**src/rtl/upg_loader_if.sv**
```systemverilog
// Programming-port bundle between the UART-side driver and upg_loader.
// Carries session control, the received byte strobe, and the memory write port.
// Port summary: start/abort/rx_* flow into the loader; upg_*/busy/err flow out.
interface upg_loader_if #(
    parameter int ADDR_W = 14
) ();
    logic              start_i;
    logic              abort_i;
    logic              rx_valid_i;
    logic [7:0]        rx_data_i;
    logic              upg_wen_o;
    logic [ADDR_W:0]   upg_adr_o;
    logic [31:0]       upg_dat_o;
    logic              upg_done_o;
    logic              busy_o;
    logic              err_o;

    // Driver side (UART receiver / session controller)
    modport master (
        output start_i, abort_i, rx_valid_i, rx_data_i,
        input  upg_wen_o, upg_adr_o, upg_dat_o, upg_done_o, busy_o, err_o
    );

    // Loader side
    modport slave (
        input  start_i, abort_i, rx_valid_i, rx_data_i,
        output upg_wen_o, upg_adr_o, upg_dat_o, upg_done_o, busy_o, err_o
    );
endinterface

```
**src/rtl/upg_loader.sv**
```systemverilog
// Purpose: packs UART bytes into LE 32-bit words and writes imem then dmem via upg_*.
// Latency: write strobe in the cycle after the 4th byte of a word is received.
// Backpressure: none; every rx_valid byte is taken, including in the write cycle.
// Ports: clk/rst_n plain; bus (slave) carries start/abort/rx bytes in and the
// memory write port plus done/busy/err status out.
module upg_loader #(
    parameter int ADDR_W  = 14,
    parameter int WORDS   = 16384,
    parameter int TIMEOUT = 10000000,
    parameter int TO_W    = 24
) (
    input  logic         clk,
    input  logic         rst_n,
    upg_loader_if.slave  bus
);
    typedef enum logic [1:0] {
        IDLE  = 2'd0,
        RECV  = 2'd1,
        WRITE = 2'd2,
        DONE  = 2'd3
    } state_t;

    localparam logic [ADDR_W-1:0] LAST_IDX = ADDR_W'(WORDS - 1);
    localparam logic [TO_W-1:0]   TO_LAST  = TO_W'(TIMEOUT - 1);

    state_t            state_q, state_d;
    logic [1:0]        lane_q, lane_d;
    logic [23:0]       asm_q, asm_d;     // lanes 0..2; lane 3 goes straight to dat
    logic              sel_q, sel_d;     // 0 = imem, 1 = dmem
    logic [ADDR_W-1:0] idx_q, idx_d;
    logic [TO_W-1:0]   to_q, to_d;
    logic [ADDR_W:0]   adr_q, adr_d;
    logic [31:0]       dat_q, dat_d;
    logic              done_q, done_d;
    logic              busy_q, busy_d;
    logic              err_q, err_d;

    always_ff @(posedge clk or negedge rst_n) begin
        if (!rst_n) begin
            state_q <= IDLE;
            lane_q  <= '0;
            asm_q   <= '0;
            sel_q   <= 1'b0;
            idx_q   <= '0;
            to_q    <= '0;
            adr_q   <= '0;
            dat_q   <= '0;
            done_q  <= 1'b0;
            busy_q  <= 1'b0;
            err_q   <= 1'b0;
        end else begin
            state_q <= state_d;
            lane_q  <= lane_d;
            asm_q   <= asm_d;
            sel_q   <= sel_d;
            idx_q   <= idx_d;
            to_q    <= to_d;
            adr_q   <= adr_d;
            dat_q   <= dat_d;
            done_q  <= done_d;
            busy_q  <= busy_d;
            err_q   <= err_d;
        end
    end

    always_comb begin
        state_d = state_q;
        lane_d  = lane_q;
        asm_d   = asm_q;
        sel_d   = sel_q;
        idx_d   = idx_q;
        to_d    = to_q;
        adr_d   = adr_q;
        dat_d   = dat_q;
        done_d  = done_q;
        busy_d  = busy_q;
        err_d   = err_q;

        case (state_q)
            IDLE, DONE: begin
                // Bytes are ignored here, even alongside start_i.
                if (bus.start_i) begin
                    state_d = RECV;
                    busy_d  = 1'b1;
                    done_d  = 1'b0;
                    err_d   = 1'b0;
                    lane_d  = '0;
                    sel_d   = 1'b0;
                    idx_d   = '0;
                    to_d    = '0;
                end
            end
            RECV: begin
                if (bus.abort_i) begin
                    state_d = IDLE;
                    err_d   = 1'b1;
                    busy_d  = 1'b0;
                    lane_d  = '0;
                end else if (bus.rx_valid_i) begin
                    // A byte in the expiry cycle still counts as activity.
                    to_d = '0;
                    if (lane_q == 2'd3) begin
                        dat_d   = {bus.rx_data_i, asm_q};
                        adr_d   = {sel_q, idx_q};
                        lane_d  = '0;
                        state_d = WRITE;
                    end else begin
                        lane_d = lane_q + 2'd1;
                        case (lane_q)
                            2'd0:    asm_d[7:0]   = bus.rx_data_i;
                            2'd1:    asm_d[15:8]  = bus.rx_data_i;
                            default: asm_d[23:16] = bus.rx_data_i;
                        endcase
                    end
                end else if (to_q == TO_LAST) begin
                    // Partial word is dropped; nothing is written.
                    state_d = IDLE;
                    err_d   = 1'b1;
                    busy_d  = 1'b0;
                    lane_d  = '0;
                    to_d    = '0;
                end else begin
                    to_d = to_q + 1'b1;
                end
            end
            WRITE: begin
                if (bus.abort_i) begin
                    state_d = IDLE;
                    err_d   = 1'b1;
                    busy_d  = 1'b0;
                    lane_d  = '0;
                end else begin
                    to_d    = '0;
                    state_d = RECV;
                    // The assembly register is free again, so a byte here
                    // becomes lane 0 of the next word.
                    if (bus.rx_valid_i) begin
                        asm_d[7:0] = bus.rx_data_i;
                        lane_d     = 2'd1;
                    end
                    if (idx_q == LAST_IDX) begin
                        idx_d = '0;
                        if (sel_q) begin
                            state_d = DONE;
                            done_d  = 1'b1;
                            busy_d  = 1'b0;
                        end else begin
                            sel_d = 1'b1;
                        end
                    end else begin
                        idx_d = idx_q + 1'b1;
                    end
                end
            end
            default: state_d = IDLE;
        endcase
    end

    // Strobe is decoded from state so an abort can suppress it in the same cycle.
    assign bus.upg_wen_o  = (state_q == WRITE) && !bus.abort_i;
    assign bus.upg_adr_o  = adr_q;
    assign bus.upg_dat_o  = dat_q;
    assign bus.upg_done_o = done_q;
    assign bus.busy_o     = busy_q;
    assign bus.err_o      = err_q;
endmodule

```
**src/flat_wrapper.sv**
```systemverilog
// flat-port wrapper written by rule: the top's interface ports become plain ports
module upg_loader_flat 
#(
    parameter int ADDR_W  = 14,
    parameter int WORDS   = 16384,
    parameter int TIMEOUT = 10000000,
    parameter int TO_W    = 24
)
  (clk, rst_n, bus_start_i, bus_abort_i, bus_rx_valid_i, bus_rx_data_i, bus_upg_wen_o, bus_upg_adr_o, bus_upg_dat_o, bus_upg_done_o, bus_busy_o, bus_err_o);
  upg_loader_if #(.ADDR_W(ADDR_W)) bus_i ();
  input  logic clk;
  input  logic rst_n;
  input wire logic [$bits(bus_i.start_i)-1:0] bus_start_i;
  input wire logic [$bits(bus_i.abort_i)-1:0] bus_abort_i;
  input wire logic [$bits(bus_i.rx_valid_i)-1:0] bus_rx_valid_i;
  input wire logic [$bits(bus_i.rx_data_i)-1:0] bus_rx_data_i;
  output wire logic [$bits(bus_i.upg_wen_o)-1:0] bus_upg_wen_o;
  output wire logic [$bits(bus_i.upg_adr_o)-1:0] bus_upg_adr_o;
  output wire logic [$bits(bus_i.upg_dat_o)-1:0] bus_upg_dat_o;
  output wire logic [$bits(bus_i.upg_done_o)-1:0] bus_upg_done_o;
  output wire logic [$bits(bus_i.busy_o)-1:0] bus_busy_o;
  output wire logic [$bits(bus_i.err_o)-1:0] bus_err_o;
  assign bus_i.start_i = bus_start_i;
  assign bus_i.abort_i = bus_abort_i;
  assign bus_i.rx_valid_i = bus_rx_valid_i;
  assign bus_i.rx_data_i = bus_rx_data_i;
  assign bus_upg_wen_o = bus_i.upg_wen_o;
  assign bus_upg_adr_o = bus_i.upg_adr_o;
  assign bus_upg_dat_o = bus_i.upg_dat_o;
  assign bus_upg_done_o = bus_i.upg_done_o;
  assign bus_busy_o = bus_i.busy_o;
  assign bus_err_o = bus_i.err_o;
  upg_loader #(.ADDR_W(ADDR_W), .WORDS(WORDS), .TIMEOUT(TIMEOUT), .TO_W(TO_W)) u_core (.clk(clk), .rst_n(rst_n), .bus(bus_i));
endmodule
```
**config.mk**
```make
export PLATFORM = ihp-sg13g2
export DESIGN_NAME = upg_loader_flat
export DESIGN_NICKNAME = d
export VERILOG_FILES = /design/src/rtl/upg_loader_if.sv /design/src/rtl/upg_loader.sv /design/src/flat_wrapper.sv
export SDC_FILE = /design/constraint.sdc
export NUM_CORES = 1
export LEC_CHECK = 0
export ABC_CLOCK_PERIOD_IN_PS = 2100
export BUFFER_PORTS_ARGS = -buffer_cell sg13g2_buf_4
export CORE_MARGIN = 22
export CORE_UTILIZATION = 30
export DETAILED_ROUTE_END_ITERATION = 12
export PLACE_DENSITY = 0.54
export SLEW_MARGIN = 40
export SYNTH_ARGS = -nofsm -noshare
export SYNTH_HDL_FRONTEND = slang
export SYNTH_SLANG_ARGS = --single-unit
```
**constraint.sdc**
```tcl
create_clock -name clk -period 2.1 [get_ports clk]
set_clock_uncertainty 0.1 [all_clocks]
set_input_delay 0.42 -clock clk [delete_from_list [all_inputs] [get_ports clk]]
set_output_delay 0.42 -clock clk [all_outputs]
set_load 0.01 [all_outputs]
```
# Word-level counts from Yosys, hierarchy flattened
# Index checks and enable logic that the tools add are counted.
[classes]
add_sub_neg = 3
eq_ne = 24
n_mux = 54
bitwise = 3
reduce_logical = 20
[op_table]
columns = ["cell", "count"]
rows = [
  ["24-bit 2-to-1 mux", 5],
  ["24-bit case mux with 3 select lines", 1],
  ["8-bit 2-to-1 mux", 6],
  ["14-bit 2-to-1 mux", 3],
  ["2-bit 2-to-1 mux", 14],
  ["14-bit case mux with 2 select lines", 1],
  ["24-bit by 1-bit adder with 24-bit output (second input constant)", 1],
  ["24-bit equality test (second input constant)", 1],
  ["5-bit AND reduction", 4],
  ["1-bit 2-to-1 mux", 17],
  ["8-bit case mux with 2 select lines", 1],
  ["14-bit by 1-bit adder with 14-bit output (second input constant)", 1],
  ["14-bit equality test (second input constant)", 1],
  ["2-bit != test (second input constant)", 7],
  ["2-bit case mux with 3 select lines", 2],
  ["3-bit AND reduction", 4],
  ["4-bit AND reduction", 3],
  ["3-bit by 2-bit != test with 1-bit output (second input constant)", 3],
  ["4-bit by 3-bit != test with 1-bit output (second input constant)", 2],
  ["7-bit AND reduction", 1],
  ["2-bit equality test (second input constant)", 3],
  ["2-bit by 1-bit != test with 1-bit output (second input constant)", 3],
  ["3-bit != test (second input constant)", 2],
  ["1-bit case mux with 3 select lines", 2],
  ["other kinds (9)", 16],
]
[word_totals]
regBits = 117

# Depth between registers and ports, before layout
# Gate-level depths: netlist of the first run.
[depth]
ltp_word = 6
mapped_depth = 9
ltp_nobuf = 6

# Worst setup path after synthesis of the first run
# OpenSTA, ideal clock, no wires.
[synth_timing]
path_type = "input port to flip-flop"
from = "input bus_abort_i"
to = "register u_core.dat_q[13] (netlist: u_core.bus.upg_dat_o[13])"
setup_ps = 118
arrival_ps = 1317
t_required_ps = 1882
slack_ps = 565
path_stages = 8
path_buffers = 4
cell_sequence = "buf_2 > nand2b_1 > nor2_1 > nand3_1 > buf_1 > buf_2 > buf_2 > mux2_1"
[synth_between]
elab_chain_len = 2
[synth_rtl]
columns = ["item", "line", "text"]
rows = [
  ["start, declared", "flat_wrapper.sv:14", "input wire logic [$bits(bus_i.abort_i)-1:0] bus_abort_i;"],
  ["1-bit inverter (no line)", "--", ""],
  ["4-bit AND reduction (no line)", "--", ""],
  ["end signal, assigned", "upg_loader.sv:59", "dat_q <= dat_d;"],
  ["end, declared", "upg_loader.sv:33", "logic [31:0] dat_q, dat_d;"],
]
# Every way passes these cells.
# A chain may end at the register's enable or synchronous reset.

# Worst setup path after layout of the first run
[layout_timing]
from = "register u_core.state_q[1]"
to = "output bus_upg_wen_o"
[layout_between]
elab_chain_len = 2
[layout_rtl]
columns = ["item", "line", "text"]
rows = [
  ["start, declared", "upg_loader.sv:26", "state_t state_q, state_d;"],
  ["start signal, assigned", "upg_loader.sv:52", "state_q <= state_d;"],
  ["2-bit equality test", "upg_loader.sv:160", "assign bus.upg_wen_o = (state_q == WRITE) && !bus.abort_i;"],
  ["1-bit logical AND", "upg_loader.sv:160", ""],
  ["end, declared", "flat_wrapper.sv:17", "output wire logic [$bits(bus_i.upg_wen_o)-1:0] bus_upg_wen_o;"],
]
# Every way passes these cells.

==> results of run 1 <==
==> cell type report <==
cell class / instances / area (µm²) / share of cell area (%)
Clock buffer: 49 / 1504 / 12.16
Clock inverter: 11 / 59.88 / 0.4840
Inverter: 16 / 88.91 / 0.7187
Multi-Input combinational cell: 310 / 3716 / 30.04
Sequential cell: 117 / 5732 / 46.33
Timing Repair Buffer: 110 / 1270 / 10.27
==> worst max-delay path, cell delays in order, from the launching register on <==
cell	delay, ps
dfrbpq_1	210
buf_1	130
nor2b_1	170
nand2_1	180
inv_2	140
buf_4	140
==> state kept, by name, indices dropped and copies added, names as in the netlist <==
| name | flops |
|---|---|
| u_core.asm_q | 24 |
| u_core.bus.busy_o | 1 |
| u_core.bus.err_o | 1 |
| u_core.bus.upg_adr_o | 15 |
| u_core.bus.upg_dat_o | 32 |
| u_core.bus.upg_done_o | 1 |
| u_core.idx_q | 14 |
| u_core.lane_q | 2 |
| u_core.sel_q | 1 |
| u_core.state_q | 2 |
| u_core.to_q | 24 |
==> synthesized netlist by cell type (7+ instances only) <==
library cell	number
a21o_1	12
a21oi_1	18
and2_1	10
buf_1	21
buf_2	8
dfrbpq_1	117
inv_1	16
mux2_1	76
nand2_1	26
nand2b_1	9
nand3_1	24
nand4_1	14
nor2_1	31
nor2b_1	7
nor4_1	12
o21ai_1	24
xnor2_1	7
==> repair_timing <==
action	CTS	global route
setup endpoints to repair	0	1
endpoints found under the hold margin	0	0
setup buffers	0	0
gates resized for setup	0	1
==> stage by stage <==
stage	setup slack (ps)	power [mW]	area, µm²	hold WS [ps]
4_1_cts	115.1	7.629	12370	124.7
5_1_grt	80.93	7.860	12370	120.6
3_5_place_dp	391.8	4.461	10800	196.7
2_1_floorplan	564.7	4.198	9865	178.1
6_report	237.3	7.570	12370	157.2
3_3_place_gp	467.5	4.445	10800	201.2
==> per-layer routing <==
layer	GRT usage [%]	up-vias
Metal1	-	2048
Metal2	11.38	1853
Metal3	8.887	47
Metal4	0	0
Metal5	0	-
==> cells by family after synthesis <==
group	share of synthesized area, %
compound gates	6.032
simple gates	16.04
mux	13.98
xor+xnor	1.619
flops	58.10
buf+inv	4.230
==> where the power goes <==
group	internal (mW)	switching, mW
Combinational	0.383	0.426
Clock	2.27	0.871
Sequential	3.48	0.138
Total	6.13	1.43
==> worst paths after layout <==
check                                        startpoint                      end  cells past startpoint
worst max-delay path                  u_core.state_q[1]            bus_upg_wen_o                      5
worst min-delay path                   bus_rx_data_i[0]         u_core.asm_q[16]                      2
worst max register to register           u_core.to_q[1]          u_core.to_q[23]                      5
worst min register to register  u_core.bus.upg_adr_o[2]  u_core.bus.upg_adr_o[2]                      2
max in group asynchronous                         rst_n          u_core.to_q[17]                      3
min in group asynchronous                         rst_n        u_core.state_q[0]                      1
==> impl_metrics.toml, run 1 <==
[yosys]
yosysSeqAreaShare_pct = 58.10
synthCells = 478
ys_ff_latch = 117
netlist_area_mm2 = 0.009865
netlist-cell-type-count = 33
yosysWarnings = 1
synth.avg_cell_area_um2 = 20.64
yosysTopAreaCellShare_pct = 58.10
yosys-top-cells-area = "dfrbpq_1, mux2_1, nor2_1, nand3_1, o21ai_1"
syn_nets = 491
dominantRegCellSynth = "dfrbpq_1"
synth_area_leader_cell = "dfrbpq_1"

[detailed_routing]
drt-metal2-wl_um = 8987
drcViolationCount = 0
routed_wl_um = 18340
via_per_inst = 6.440
drtAntennaViolNets = 0
drtIter0Drc = 143
metal3WireLength_um = 9134
dr.pass1.iters = 4
wl_per_cell_um = 29.92
dr_wl_metal4_um = 218
vias = 3948
top_layer_used = "Metal4"

[timing]
finalCritPeriodShare_pct = 88.70
setup_viol = 0
rsz0062_at_grt = "no"
finalSetupTns_ps = 0
drv_fanout = 1
tightestPinTransition_ps = 429.9
max_clock_freq_mhz = 536.8
relSlewSlack_pct = 82.86
hold_viol_final = 0
fin_crit_ps = 1863
slew_violations = 0

[clock_network]
cts_buffer_depth = 3
path_clk_slew_ps = 20
root_buffer = "buf_8"
numCtsBuffers = 49
htreeDepth = 5
hold_buffers = 0
clock_latency_ps = 370
cts_tree = "built"
cts.sinks = 117

[power]
powerDensity_mw_per_mm2 = 611.9
ir_drop_mv = 36.63
power_leakage_nw = 1332

[floorplanning]
rows = 47
num_tap_cells = 0
die_area_mm2 = 0.05078
die_h_um = 225.3
core_mm2 = 0.03215
pin_count = 64
die_w_um = 225.3
start_util_pct = 30.68

[cells_and_area]
diodes = 0
fillers = 1940
area_growth_pct = 25.40
final_cells = 613
final_common_cell = "dfrbpq_1"
fin_nets = 617
final_util_pct = 38.48
final_cell_mix = "dfrbpq_1, mux2_1, buf_4, buf_1, buf_8"
drive_above_1_share_pct = 20.55

[placed_design]
hpwl_um = 13440
port_buffers = 63
gp_congestion = 0.5308
dpl.cell_count = 553

[status]
status = "finished, violations left"
failed_checks = "fanout limit"

[global_routing]
grt_pass1_vias = 4285
grt_pass1_wl_um = 29120
grt_overflow = 0
grt_start_max_net_pins = 17
grtUsageTotal_pct = 5.008
antenna_found_initial = 0

[flow_run]
cap_violations = 0

[setup_path]
worst-endpoint-required_ps = 1580
crit_path_end_kind = "primary output"
cp_max_fo = 7
crit_type = "register to primary output"
start_kind = "register"
cp.arrival_ps = 1340
reg2reg_slack_ps = 340

[hold_path]
hp-class = "input port to register"
Power figures use the tool's default switching activity.
==> run 2, diff against run 1 <==
--- a/config.mk
+++ b/config.mk
@@ -11,6 +11,7 @@
 export CORE_UTILIZATION = 30
 export DETAILED_ROUTE_END_ITERATION = 12
+export GPL_TIMING_DRIVEN = 0
 export PLACE_DENSITY = 0.54
-export SLEW_MARGIN = 40
+export SLEW_MARGIN = 20
 export SYNTH_ARGS = -nofsm -noshare
 export SYNTH_HDL_FRONTEND = slang
==> constraint.sdc (replaced) <==
create_clock -name clk -period 2.1 [get_ports clk]
set_clock_uncertainty 0.1 [all_clocks]
set_input_delay 0.42 -clock clk [delete_from_list [all_inputs] [get_ports clk]]
set_output_delay 0.42 -clock clk [all_outputs]
set_load 0.005 [all_outputs]
==> run 2 against run 1 <==
- the run still ends with fanout limit unresolved
- cell count is 3.4% higher
- clock-buffer cell count stayed put
- combinational power is 13% higher
- maximum frequency is 4.1% lower
- flip-flop and latch count stayed put
- critical path type is now register to register
- critical endpoint is now u_core.bus.upg_dat_o[27]
- routed wire length is 5.9% higher
- first-iteration DRC count is 5.6% lower
==> impl_metrics.toml, run 2 (synthesis gave the netlist of run 1 again) <==
[cells_and_area]
area_growth_pct = 27.35
diodes = 0
fin_area_mm2 = 0.01256
fin_nets = 638
final_cells = 634
final_cell_mix = "dfrbpq_1, mux2_1, buf_4, buf_1, buf_8"
drive_above_1_share_pct = 20.82
final_common_cell = "dfrbpq_1"
fillers = 1962
largest_reg_flops = 32

[power]
power_leakage_nw = 1318
powerDensity_mw_per_mm2 = 609.5
ir_drop_mv = 11.33
power.total_mw = 7.657

[timing]
tightestPinTransition_ps = 428.1
fin_crit_ps = 1942
hold_viol_final = 0
max_clock_freq_mhz = 514.9
fin_ws_ps = 157.8
drv_fanout = 1
setup_viol = 0
finalCritPeriodShare_pct = 92.48
slew_violations = 0
rsz0062_at_grt = "no"
relSlewSlack_pct = 82.93
finalSetupTns_ps = 0

[clock_network]
root_buffer = "buf_8"
path_clk_slew_ps = 20
htreeDepth = 5
cts_buffer_depth = 3
clock_latency_ps = 360
hold_buffers = 0
numCtsBuffers = 49
cts.sinks = 117
cts_tree = "built"

[floorplanning]
num_tap_cells = 0
start_util_pct = 30.68
pin_count = 64
rows = 47
die_h_um = 225.3
die_w_um = 225.3
core_mm2 = 0.03215
die_area_mm2 = 0.05078

[detailed_routing]
drcViolationCount = 0
dr_wl_metal4_um = 283
drtIter0Drc = 135
vias = 4038
dr.pass1.iters = 4
drtAntennaViolNets = 0
routed_wl_um = 19430
via_per_inst = 6.369
drt-metal2-wl_um = 9662
metal3WireLength_um = 9483
wl_per_cell_um = 30.65

[setup_path]
r2r_cells = 11
cp_max_fo = 8
crit_path_end_kind = "register"
start_kind = "register"
reg2reg_slack_ps = 160
worst-endpoint-required_ps = 2240
cp.arrival_ps = 2090
rr_endpoint = "u_core.bus.upg_dat_o[27]"
crit_type = "register to register"
r2r_start = "u_core.state_q[1]"

[placed_design]
dp_slack_ps = 30.26
dpl.cell_count = 574
port_buffers = 60
hpwl_um = 14210
placed_cell_area_mm2 = 0.01100
gp_congestion = 0.5213

[global_routing]
grtUsageTotal_pct = 5.253
grt_start_max_net_pins = 17
gr-usage-metal3_pct = 9.222
grt_overflow = 0
grt_pass1_wl_um = 30350
grt_use_metal2_pct = 12.03
use_metal4_pct = 0.03461
grt_pass1_vias = 4376
antenna_found_initial = 0
grt.busiest_layer = "Metal2"

[status]
failed_checks = "fanout limit"
status = "finished, violations left"

[hold_path]
hp-class = "input port to register"
hold_path_depth = 2
hp-start = "bus_rx_data_i[0]"
worstHoldEndpoint = "u_core.asm_q[16]"

[flow_run]
cap_violations = 0
[run 2: changes by cell type in the layout (fill, tap and decap cells not counted), sizes merged]
cell  delta
buf     +21
[run 2: worst max-delay path by stage]
stage | end | from | depth (start not counted) | slack (ps)
finish | u_core.bus.upg_dat_o[27] | u_core.state_q[1] | 11 | 160
floorplan | u_core.bus.upg_dat_o[13] | bus_abort_i | 8 | 570
detailed placement | u_core.bus.upg_dat_o[27] | bus_abort_i | 10 | 30
global route | u_core.bus.upg_dat_o[27] | u_core.state_q[1] | 11 | 7
global placement | u_core.bus.upg_dat_o[19] | bus_abort_i | 8 | 330
CTS | bus_upg_wen_o | u_core.state_q[1] | 6 | 80
[run 2: layer usage]
layer / vias up / share of wire (%)
Metal5: - / 0
Metal4: 0 / 1.5
Metal3: 57 / 49
Metal2: 1893 / 50
Metal1: 2088 / -
[run 2: report_power, final]
group,total (mW),switching [mW],internal (mW)
Combinational,0.912,0.466,0.445
Sequential,3.59,0.110,3.48
Clock,3.15,0.883,2.27
Total,7.66,1.46,6.20
[run 2: cell type report]
class / count / area (µm²) / share of cell area (%)
multi-input cells: 310 / 3716 / 29.58
plain buffers: 35 / 330.2 / 2.629
repair buffers: 96 / 1132 / 9.012
clock inverters: 11 / 59.88 / 0.4766
clock buffers: 49 / 1504 / 11.97
inverters: 16 / 88.91 / 0.7077
flip-flops and latches: 117 / 5732 / 45.62
[run 2: timing repair]
action | CTS | global route
hold endpoints to repair | 0 | 0
resized for setup | 0 | 1
setup endpoints to repair | 0 | 1
setup buffers | 0 | 0
[run 2: per-stage QoR]
step	hold WS, ps	util [%]
final	160.2	39.08
after global routing	131.2	39.08
after CTS	131.5	39.07
after detailed placement	181.9	34.21
after global placement	180.0	33.39
after floorplan	170.2	-
[run 2: worst max-delay path, cell delays in order, from the launching register on]
cell      delay (ps)
dfrbpq_1         180
buf_8             70
buf_1            130
nand2b_1         170
nor2_1           160
nand3_1          110
buf_1             90
buf_2            100
buf_1            180
buf_2            130
buf_1            200
mux2_1           190
==> run 3, diff against run 2 <==
- BUFFER_PORTS_ARGS: -buffer_cell sg13g2_buf_4 -> -buffer_cell sg13g2_buf_2
==> run 3 against run 2 <==
- the flow still finishes with violations (fanout limit)
- cell count rose by 0.32%
- clock power barely moved
- register-to-register slack barely moved
- critical path depth did not move
- largest power group unchanged
- highest routed layer unchanged
==> impl_metrics.toml, run 3 (synthesis gave the netlist of run 1 again) <==
[status]
status = "finished, violations left"
failed_checks = "fanout limit"

[power]
comb_power_share_pct = 11.5
intPower_mw = 6.167
power_leakage_nw = 1329
seq_power_share_pct = 47.0
pwr-share-clk_pct = 41.4
p_sw_share_pct = 19.18
power.switching_mw = 1.464
powerDensity_mw_per_mm2 = 623.0
ir_drop_mv = 6.222

[detailed_routing]
via_per_inst = 6.289
metal3WireLength_um = 9373
dr.pass1.iters = 4
drtIter0Drc = 151
vias = 4000
drtAntennaViolNets = 0
dr_wl_metal4_um = 274
wl_per_cell_um = 30.57
drt-metal2-wl_um = 9796
drcViolationCount = 0
routed_wl_um = 19440

[clock_network]
cts.sinks = 117
cts_tree = "built"
numCtsBuffers = 49
root_buffer = "buf_8"
cts_buffer_depth = 3
htreeDepth = 5
path_clk_slew_ps = 20
clock_latency_ps = 370
hold_buffers = 0

[floorplanning]
core_mm2 = 0.03215
num_tap_cells = 0
die_h_um = 225.3
rows = 47
die_w_um = 225.3
start_util_pct = 30.68
pin_count = 64
die_area_mm2 = 0.05078

[setup_path]
slowest_stage = "buf_1"
crit_type = "register to register"
critPathTopFamily = "buffers and inverters"
cpMostUsedCell = "buf_1"
reg2reg_slack_ps = 170
r2r_start = "u_core.state_q[1]"
rr_endpoint = "u_core.bus.upg_dat_o[30]"
worst-endpoint-required_ps = 2250
start_kind = "register"
r2r_cells = 11
slowest_delay_ps = 200
path_buf_inv = 7
cp.arrival_ps = 2090
crit_path_end_kind = "register"
crit_path_cell_trace = "buf_8 > buf_1 > nand2b_1 > nor2_1 > nand3_1 > buf_1 > buf_2 > buf_1 > buf_2 > buf_1 > mux2_1"
cp_max_fo = 8

[hold_path]
hp-start = "bus_rx_data_i[1]"
hold_path_depth = 2
hp-class = "input port to register"
worstHoldEndpoint = "u_core.asm_q[17]"

[cells_and_area]
final_cell_mix = "dfrbpq_1, mux2_1, buf_2, buf_1, buf_8"
drive_above_1_share_pct = 20.75
fillers = 1974
final_common_cell = "dfrbpq_1"
seq_area_mm2 = 0.005732
fin_nets = 640
fin_area_mm2 = 0.01225
multiInputGateArea_mm2 = 0.003716
diodes = 0
area_growth_pct = 24.19
largest_reg_flops = 32

[global_routing]
grtUsageTotal_pct = 5.221
grt_pass1_vias = 4304
grt_pass1_wl_um = 30150
grt_start_max_net_pins = 17
grt_overflow = 0
antenna_found_initial = 0

[timing]
finalCritPeriodShare_pct = 92.08
hold_viol_final = 0
tightestPinTransition_ps = 407.9
fin_ws_ps = 166.4
relSlewSlack_pct = 83.73
drv_fanout = 1
slew_violations = 0
rsz0062_at_grt = "no"
fin_crit_ps = 1934
max_clock_freq_mhz = 517.2
setup_viol = 0

[placed_design]
gp_congestion = 0.5242
dp_slack_ps = 7.043
hpwl_um = 14310
placed_cell_area_mm2 = 0.01069
port_buffers = 60

[flow_run]
cap_violations = 0
[run 3: cell types whose count changed in the layout (fill, tap and decap cells not counted), sizes merged]
cell / delta
buf: +2
[run 3: per-stage QoR]
step                hold WS, ps  cells  total power, mW  util (%)  TNS, ps
global placement          177.6    538            4.447     32.38   -11790
global route              118.3    636            7.911     38.11        0
finish                    169.4    636            7.633     38.11        0
floorplan                 170.2    478            4.187         -        0
detailed placement        179.0    576            4.497     33.24        0
CTS                       149.9    636            7.670     38.10        0
[run 3: how the worst max path moves through the flow]
stage	slack (ps)	from	to	depth (start not counted)
2_1_floorplan	570	bus_abort_i	u_core.bus.upg_dat_o[13]	8
3_3_place_gp	-150	rst_n	u_core.bus.upg_dat_o[21]	1
3_5_place_dp	7	bus_abort_i	u_core.bus.upg_dat_o[30]	10
4_1_cts	110	u_core.state_q[1]	u_core.bus.upg_dat_o[30]	11
5_1_grt	10	u_core.state_q[1]	u_core.bus.upg_dat_o[30]	11
6_report	170	u_core.state_q[1]	u_core.bus.upg_dat_o[30]	11
[run 3: what timing repair did]
action | in CTS | in global routing
setup endpoints to repair | 0 | 1
setup buffers | 0 | 0
gates resized for setup | 0 | 1
[run 3: worst register-to-register path, stage by stage, from the launching register on]
cell,delay [ps]
dfrbpq_1,180
buf_8,70
buf_1,140
nand2b_1,180
nor2_1,150
nand3_1,110
buf_1,90
buf_2,100
buf_1,180
buf_2,130
buf_1,200
mux2_1,190
[run 3: per-layer routing]
layer   track usage (%)  part of all wire (%)  up-vias
Metal3            9.054                    48       54
Metal1                -                     -     2103
Metal4                0                   1.4        0
Metal2            12.13                    50     1843
Metal5                0                     0        -
[run 3: power by group through the flow]
stage                     logic (mW)  clock network, mW  registers (mW)
after floorplan                0.601                  0            3.59
after global placement         0.834                  0            3.61
after detailed placement       0.883                  0            3.61
after CTS                      0.890               3.19            3.59
after global routing           0.981               3.31            3.62
final                          0.881               3.16            3.59
[run 3: final cells by class]
class | instances | area share, %
multi-input cells | 310 | 30.33
clock inverters | 11 | 0.4887
plain buffers | 35 | 2.696
flip-flops and latches | 117 | 46.79
inverters | 16 | 0.7257
repair buffers | 98 | 6.694
clock buffers | 49 | 12.28
